File: src/rtl/ttt_pkg.sv
// Shared types and constants for the ttt token pipeline.
// token_event_t is sized for the default core (15 processors, 8-bit ticks).
package ttt_pkg;

  typedef enum logic [1:0] {
    STAGE_WAIT     = 2'b00,
    STAGE_UPDATE   = 2'b01,
    STAGE_CHECK    = 2'b10,
    STAGE_TRANSMIT = 2'b11
  } stage_t;

  localparam logic [1:0] SS_NONE  = 2'b00;
  localparam logic [1:0] SS_START = 2'b01;
  localparam logic [1:0] SS_STOP  = 2'b10;
  localparam logic [1:0] SS_BOTH  = 2'b11;

  localparam int TTT_ID_W   = 4;
  localparam int TTT_TICK_W = 8;

  typedef struct packed {
    logic [TTT_ID_W-1:0]   processor_id;
    logic [1:0]            startstop;
    logic [TTT_TICK_W-1:0] tick;
  } token_event_t;

endpackage

File: src/rtl/ttt_sync_fifo.sv
// Generic first-word-fall-through FIFO. A push into a full FIFO is accepted
// only when a pop frees the slot in the same cycle.
module ttt_sync_fifo #(
  parameter int WIDTH = 8,
  parameter int DEPTH = 8,
  localparam int PW = $clog2(DEPTH),
  localparam int CW = $clog2(DEPTH + 1)
) (
  input  logic             clock_fast,
  input  logic             reset,
  input  logic             clear,
  input  logic             push,
  input  logic [WIDTH-1:0] push_data,
  input  logic             pop,
  output logic [WIDTH-1:0] head_data,
  output logic             empty,
  output logic             full,
  output logic [CW-1:0]    count
);

  logic [WIDTH-1:0] mem_q [DEPTH];
  logic [PW-1:0]    rd_ptr_q, rd_ptr_d;
  logic [PW-1:0]    wr_ptr_q, wr_ptr_d;
  logic [CW-1:0]    count_q, count_d;
  logic             push_ok, pop_ok;

  assign empty     = (count_q == '0);
  assign full      = (count_q == CW'(DEPTH));
  assign count     = count_q;
  assign head_data = empty ? '0 : mem_q[rd_ptr_q];

  always_comb begin
    pop_ok   = pop && !empty;
    push_ok  = push && (!full || pop_ok);
    rd_ptr_d = rd_ptr_q + PW'(pop_ok);
    wr_ptr_d = wr_ptr_q + PW'(push_ok);
    count_d  = count_q + CW'(push_ok) - CW'(pop_ok);
    if (clear) begin
      rd_ptr_d = '0;
      wr_ptr_d = '0;
      count_d  = '0;
    end
  end

  always_ff @(posedge clock_fast) begin
    if (reset) begin
      rd_ptr_q <= '0;
      wr_ptr_q <= '0;
      count_q  <= '0;
    end else begin
      rd_ptr_q <= rd_ptr_d;
      wr_ptr_q <= wr_ptr_d;
      count_q  <= count_d;
    end
  end

  // Storage needs no reset; count gates visibility of stale entries.
  always_ff @(posedge clock_fast) begin
    if (!reset && !clear && push_ok) mem_q[wr_ptr_q] <= push_data;
  end

endmodule

File: src/rtl/ttt_event_buffer.sv
// Timestamps non-empty token events from the main core with a step counter
// and queues them for the host to drain at its own pace.
module ttt_event_buffer
  import ttt_pkg::*;
#(
  parameter int NUM_PROCESSORS = 15,
  parameter int DEPTH          = 8,
  parameter int TICK_BITS      = 8,
  localparam int ID_W = $clog2(NUM_PROCESSORS),
  localparam int CW   = $clog2(DEPTH + 1)
) (
  input  logic                 clock_fast,
  input  logic                 reset,
  input  logic [1:0]           stage,
  input  logic                 output_valid,
  input  logic [ID_W-1:0]      processor_id_in,
  input  logic [1:0]           token_startstop_in,
  input  logic                 pop,
  input  logic                 clear,
  output logic                 event_valid,
  output logic [ID_W-1:0]      event_processor_id,
  output logic [1:0]           event_startstop,
  output logic [TICK_BITS-1:0] event_tick,
  output logic [CW-1:0]        count,
  output logic                 full,
  output logic                 overflow
);

  typedef struct packed {
    logic [ID_W-1:0]      processor_id;
    logic [1:0]           startstop;
    logic [TICK_BITS-1:0] tick;
  } ev_t;

  stage_t               prev_stage_q, prev_stage_d;
  logic [TICK_BITS-1:0] tick_q, tick_d;
  logic                 overflow_q, overflow_d;
  logic                 push_req, fifo_empty, fifo_full;
  ev_t                  push_ev, head_ev;

  always_comb begin
    prev_stage_d = stage_t'(stage);
    tick_d       = tick_q;
    // A step completes when transmit hands back to wait.
    if (prev_stage_q == STAGE_TRANSMIT && stage_t'(stage) == STAGE_WAIT)
      tick_d = tick_q + TICK_BITS'(1);

    push_req = output_valid && (token_startstop_in != SS_NONE);
    push_ev  = '{processor_id: processor_id_in,
                 startstop:    token_startstop_in,
                 tick:         tick_q};

    overflow_d = overflow_q;
    if (clear)                               overflow_d = 1'b0;
    else if (push_req && fifo_full && !pop)  overflow_d = 1'b1;
  end

  always_ff @(posedge clock_fast) begin
    if (reset) begin
      prev_stage_q <= STAGE_WAIT;
      tick_q       <= '0;
      overflow_q   <= 1'b0;
    end else begin
      prev_stage_q <= prev_stage_d;
      tick_q       <= tick_d;
      overflow_q   <= overflow_d;
    end
  end

  ttt_sync_fifo #(
    .WIDTH ($bits(ev_t)),
    .DEPTH (DEPTH)
  ) u_fifo (
    .clock_fast (clock_fast),
    .reset      (reset),
    .clear      (clear),
    .push       (push_req),
    .push_data  (push_ev),
    .pop        (pop),
    .head_data  (head_ev),
    .empty      (fifo_empty),
    .full       (fifo_full),
    .count      (count)
  );

  assign event_valid        = !fifo_empty;
  assign event_processor_id = head_ev.processor_id;
  assign event_startstop    = head_ev.startstop;
  assign event_tick         = head_ev.tick;
  assign full               = fifo_full;
  assign overflow           = overflow_q;

endmodule

File: config.mk
export PLATFORM = asap7
export DESIGN_NAME = ttt_event_buffer
export DESIGN_NICKNAME = d
export VERILOG_FILES = /design/src/rtl/ttt_pkg.sv /design/src/rtl/ttt_sync_fifo.sv /design/src/rtl/ttt_event_buffer.sv
export SDC_FILE = /design/constraint.sdc
export NUM_CORES = 1
export LEC_CHECK = 0
export BUFFER_PORTS_ARGS = -buffer_cell BUFx2_ASAP7_75t_R
export CORE_ASPECT_RATIO = 1.25
export CORE_MARGIN = 1
export CORE_UTILIZATION = 49
export CORNER = TC
export DETAILED_ROUTE_END_ITERATION = 8
export PLACE_DENSITY = 0.79
export SYNTH_ARGS = -nofsm -noshare
export SYNTH_HDL_FRONTEND = slang
export SYNTH_SLANG_ARGS = --single-unit
export TNS_END_PERCENT = 1
File: constraint.sdc
# times in ps, capacitances in fF
create_clock -name clock_fast -period 900 [get_ports clock_fast]
set_input_delay 135 -clock clock_fast [delete_from_list [all_inputs] [get_ports clock_fast]]
set_output_delay 135 -clock clock_fast [all_outputs]
set_load 1 [all_outputs]
==> metrics <==
syn_nets approximately 770; Final Util 0.522; combinational share of power 0.095; Sink Count about 130; Int Pwr about 0.34 mW; status complete, no violations; routed vias between 6k and 7k; Final Skew 5.49 ps; Final setup viols 0; hold_buf cts 0; Simple-Gate Fraction of Synth Area 0.248; sequential cell fraction of total power 0.451; FMAX 1630 MHz; Via density 7.49; Routed WL ~1900 um; Mapped Cells 759; clk root buf BUFx4; RSZ-0062 raised after global routing no; CP Max Fanout 82; IO Pins 34; Core Area 193 um2; first drt pass iteration count 4; maxcap violations 0; worst slew pin tran around 250 ps; post-CTS sizing 0; CP Buf/Inv Count 2; first-pass GRT wire length 2930 um; vias in the first global route roughly 5.7k; routability cong. between 0.5 and 0.6; post-synthesis compound-gate area fraction 0.216; Peak supply drop around 1.5 mV; Power Total 0.445 mW; leakage dissipation 98.0 nW; WS Path Type reg -> out; Most used DFF post-synth DFFHQNx1; final slew viol count 0; Initial Utilization 0.501; worst hold path class reg -> reg; crit path time final between 600 and 700 ps; share of layout cells above drive strength 1 0.224; largest family of logic cells by synthesized area simple AND/OR/NAND/NOR gates; Synth top area share 0.401; slew margin rel. 0.215; Setup crit end kind output port; FFs w/ async S/R, synth 0; WP data arrival ~480 ps; postcts setup bufs 0; max incr delay on CP roughly 160 ps; Layout fillers around 1k; Setup crit start kind flop; die area 258 um2; htree depth 4; Synth-to-Final Area Change 4.24%; Final period util 0.680; largest area contributor in the netlist DFFHQNx1; wire length on M4 just over 200 um; Hold WS around 53 ps; row cnt 57; synthesized-area fraction occupied by adder cells 0.00211; CTS buffer count 17; Port Buffers 33; Clock Power Share 0.453; Final nets approximately 760; synthesized area 96.6 um2; GRT Util Overall 0.0885; P per Cell Area 4410 nW/um2; fin area approximately 100 um2; Hold Vio Cnt, Final 0; NetSw between 0.1 and 0.15 mW; Top delay family on crit path flip-flops; sw frac 0.226; Setup TNS 0 ps; CTS Buffer Depth 2; highest routed layer M5; most instantiated cells after synthesis 133 x AND3x1, 133 x DFFHQNx1, 95 x INVx1, 70 x NAND2x1, 61 x AOI21x1; die width ~15 um; crit-path cells BUFx3 -> NAND2x1 -> OA211x2 -> OR3x1 -> AND3x1 -> BUFx2; post-synthesis xor/xnor area fraction 0.00830; Yosys cell types 31; main area contributors after synthesis DFFHQNx1 40%, AND3x1 12%, AOI21x1 7.4%; largest net degree at the start of global routing 83; wire length per cell around 2.1 um; slowest CP cell DFFHQNx3; sequential cell area fraction in the yosys report 0.401; Remaining Overflow, GRT 0; CTS tree done; diode count 0; initial drt markers 250; antenna-violating nets left 0; Worst-path clk slew roughly 15 ps; #FFs+latches synth between 100 and 150; Post-DP Area approximately 95 um2; clock latency on the worst-skew pair around 84 ps; wl on M2 between 600 and 700 um; Critical Path RT between 700 and 800 ps; drt drc 0; die height roughly 18 um; Syn Area/Cell ~0.13 um2; WL M3 953 um; Ys Warns 1; DP HPWL between 1000 and 1500 um
stage by stage:
step / instances / worst slack (ps)
4_1_cts: 874 / 297
6_report: 874 / 288
5_1_grt: 874 / 271
3_5_place_dp: 842 / 389
3_3_place_gp: 842 / 391
2_1_floorplan: 759 / 545
path summary, 6_finish.rpt:
kind | from | end | slack, ps | cells after the start
setup / recovery | u_fifo.rd_ptr_q[0]$_SDFF_PP0_ | event_tick[4] | 288 | 6
hold / removal | u_fifo.mem_q[1][5]$_DFFE_PP_ | u_fifo.mem_q[1][5]$_DFFE_PP_ | 53 | 1
setup reg to reg | u_fifo.count[2]$_SDFF_PP0_ | u_fifo.mem_q[3][11]$_DFFE_PP_ | 459 | 4
hold reg to reg | u_fifo.mem_q[1][5]$_DFFE_PP_ | u_fifo.mem_q[1][5]$_DFFE_PP_ | 53 | 1
layer usage:
layer | up-vias | global-route usage
M1 | 2549 | -
M6 | 0 | 0
M3 | 419 | 0.183
M2 | 3532 | 0.204
M4 | 42 | 0.0229
M7 | - | 0
M5 | 0 | 0.0210
state kept, by name (all words and copies together) (netlist names):
register,flops
overflow,1
u_fifo.rd_ptr_q,3
u_fifo.count,4
prev_stage_q,2
u_fifo.mem_q,112
tick_q,8
u_fifo.wr_ptr_q,3
kinds of logic after synthesis:
group | count (synthesis)
AND/OR/NAND/NOR | 267
AO/OA/AOI/OAI | 191
buffers and inverters | 162
flip-flops | 133
XOR/XNOR | 5
adder cells (fa/ha/maj) | 1
cell type report:
cell class / count / area (um2) / area share
multi-input cells: 464 / 45.8 / 0.455
flip-flops and latches: 133 / 38.8 / 0.385
clock buffers: 25 / 5.38 / 0.0534
inverters: 95 / 4.16 / 0.0413
well taps: 114 / 3.32 / 0.0330
repair buffers: 36 / 2.67 / 0.0265
clock inverters: 7 / 0.569 / 0.00564
power by group through the flow:
stage,registers [mW],clock network (mW),logic (mW)
after global placement,0.206,0,0.0420
after CTS,0.201,0.201,0.0428
final,0.201,0.201,0.0424
after detailed placement,0.206,0,0.0425
after global routing,0.201,0.207,0.0450
after floorplan,0.203,0,0.0387
cell usage in the layout, fill, tap and decap left out, drive strengths merged, types with 4 or more instances in the layout:
cell type / synthesis / routed
NAND2: 70 / 70
OR4: 5 / 5
BUF: 67 / 61
AOI21: 61 / 61
NOR2: 4 / 4
INV: 95 / 102
OA211: 57 / 57
AND4: 5 / 5
OR3: 32 / 32
AND3: 133 / 133
OAI21: 4 / 4
AO21: 59 / 59
DFFHQN: 133 / 133
AND2: 9 / 9
OA21: 7 / 7
worst register-to-register path, stage by stage (launching register included):
cell and delay (ps):
DFFHQNx1 79, NAND3x2 40, OA31x2 114, NAND2x1 145, OA21x2 54
(Power assumes the default switching activity.)
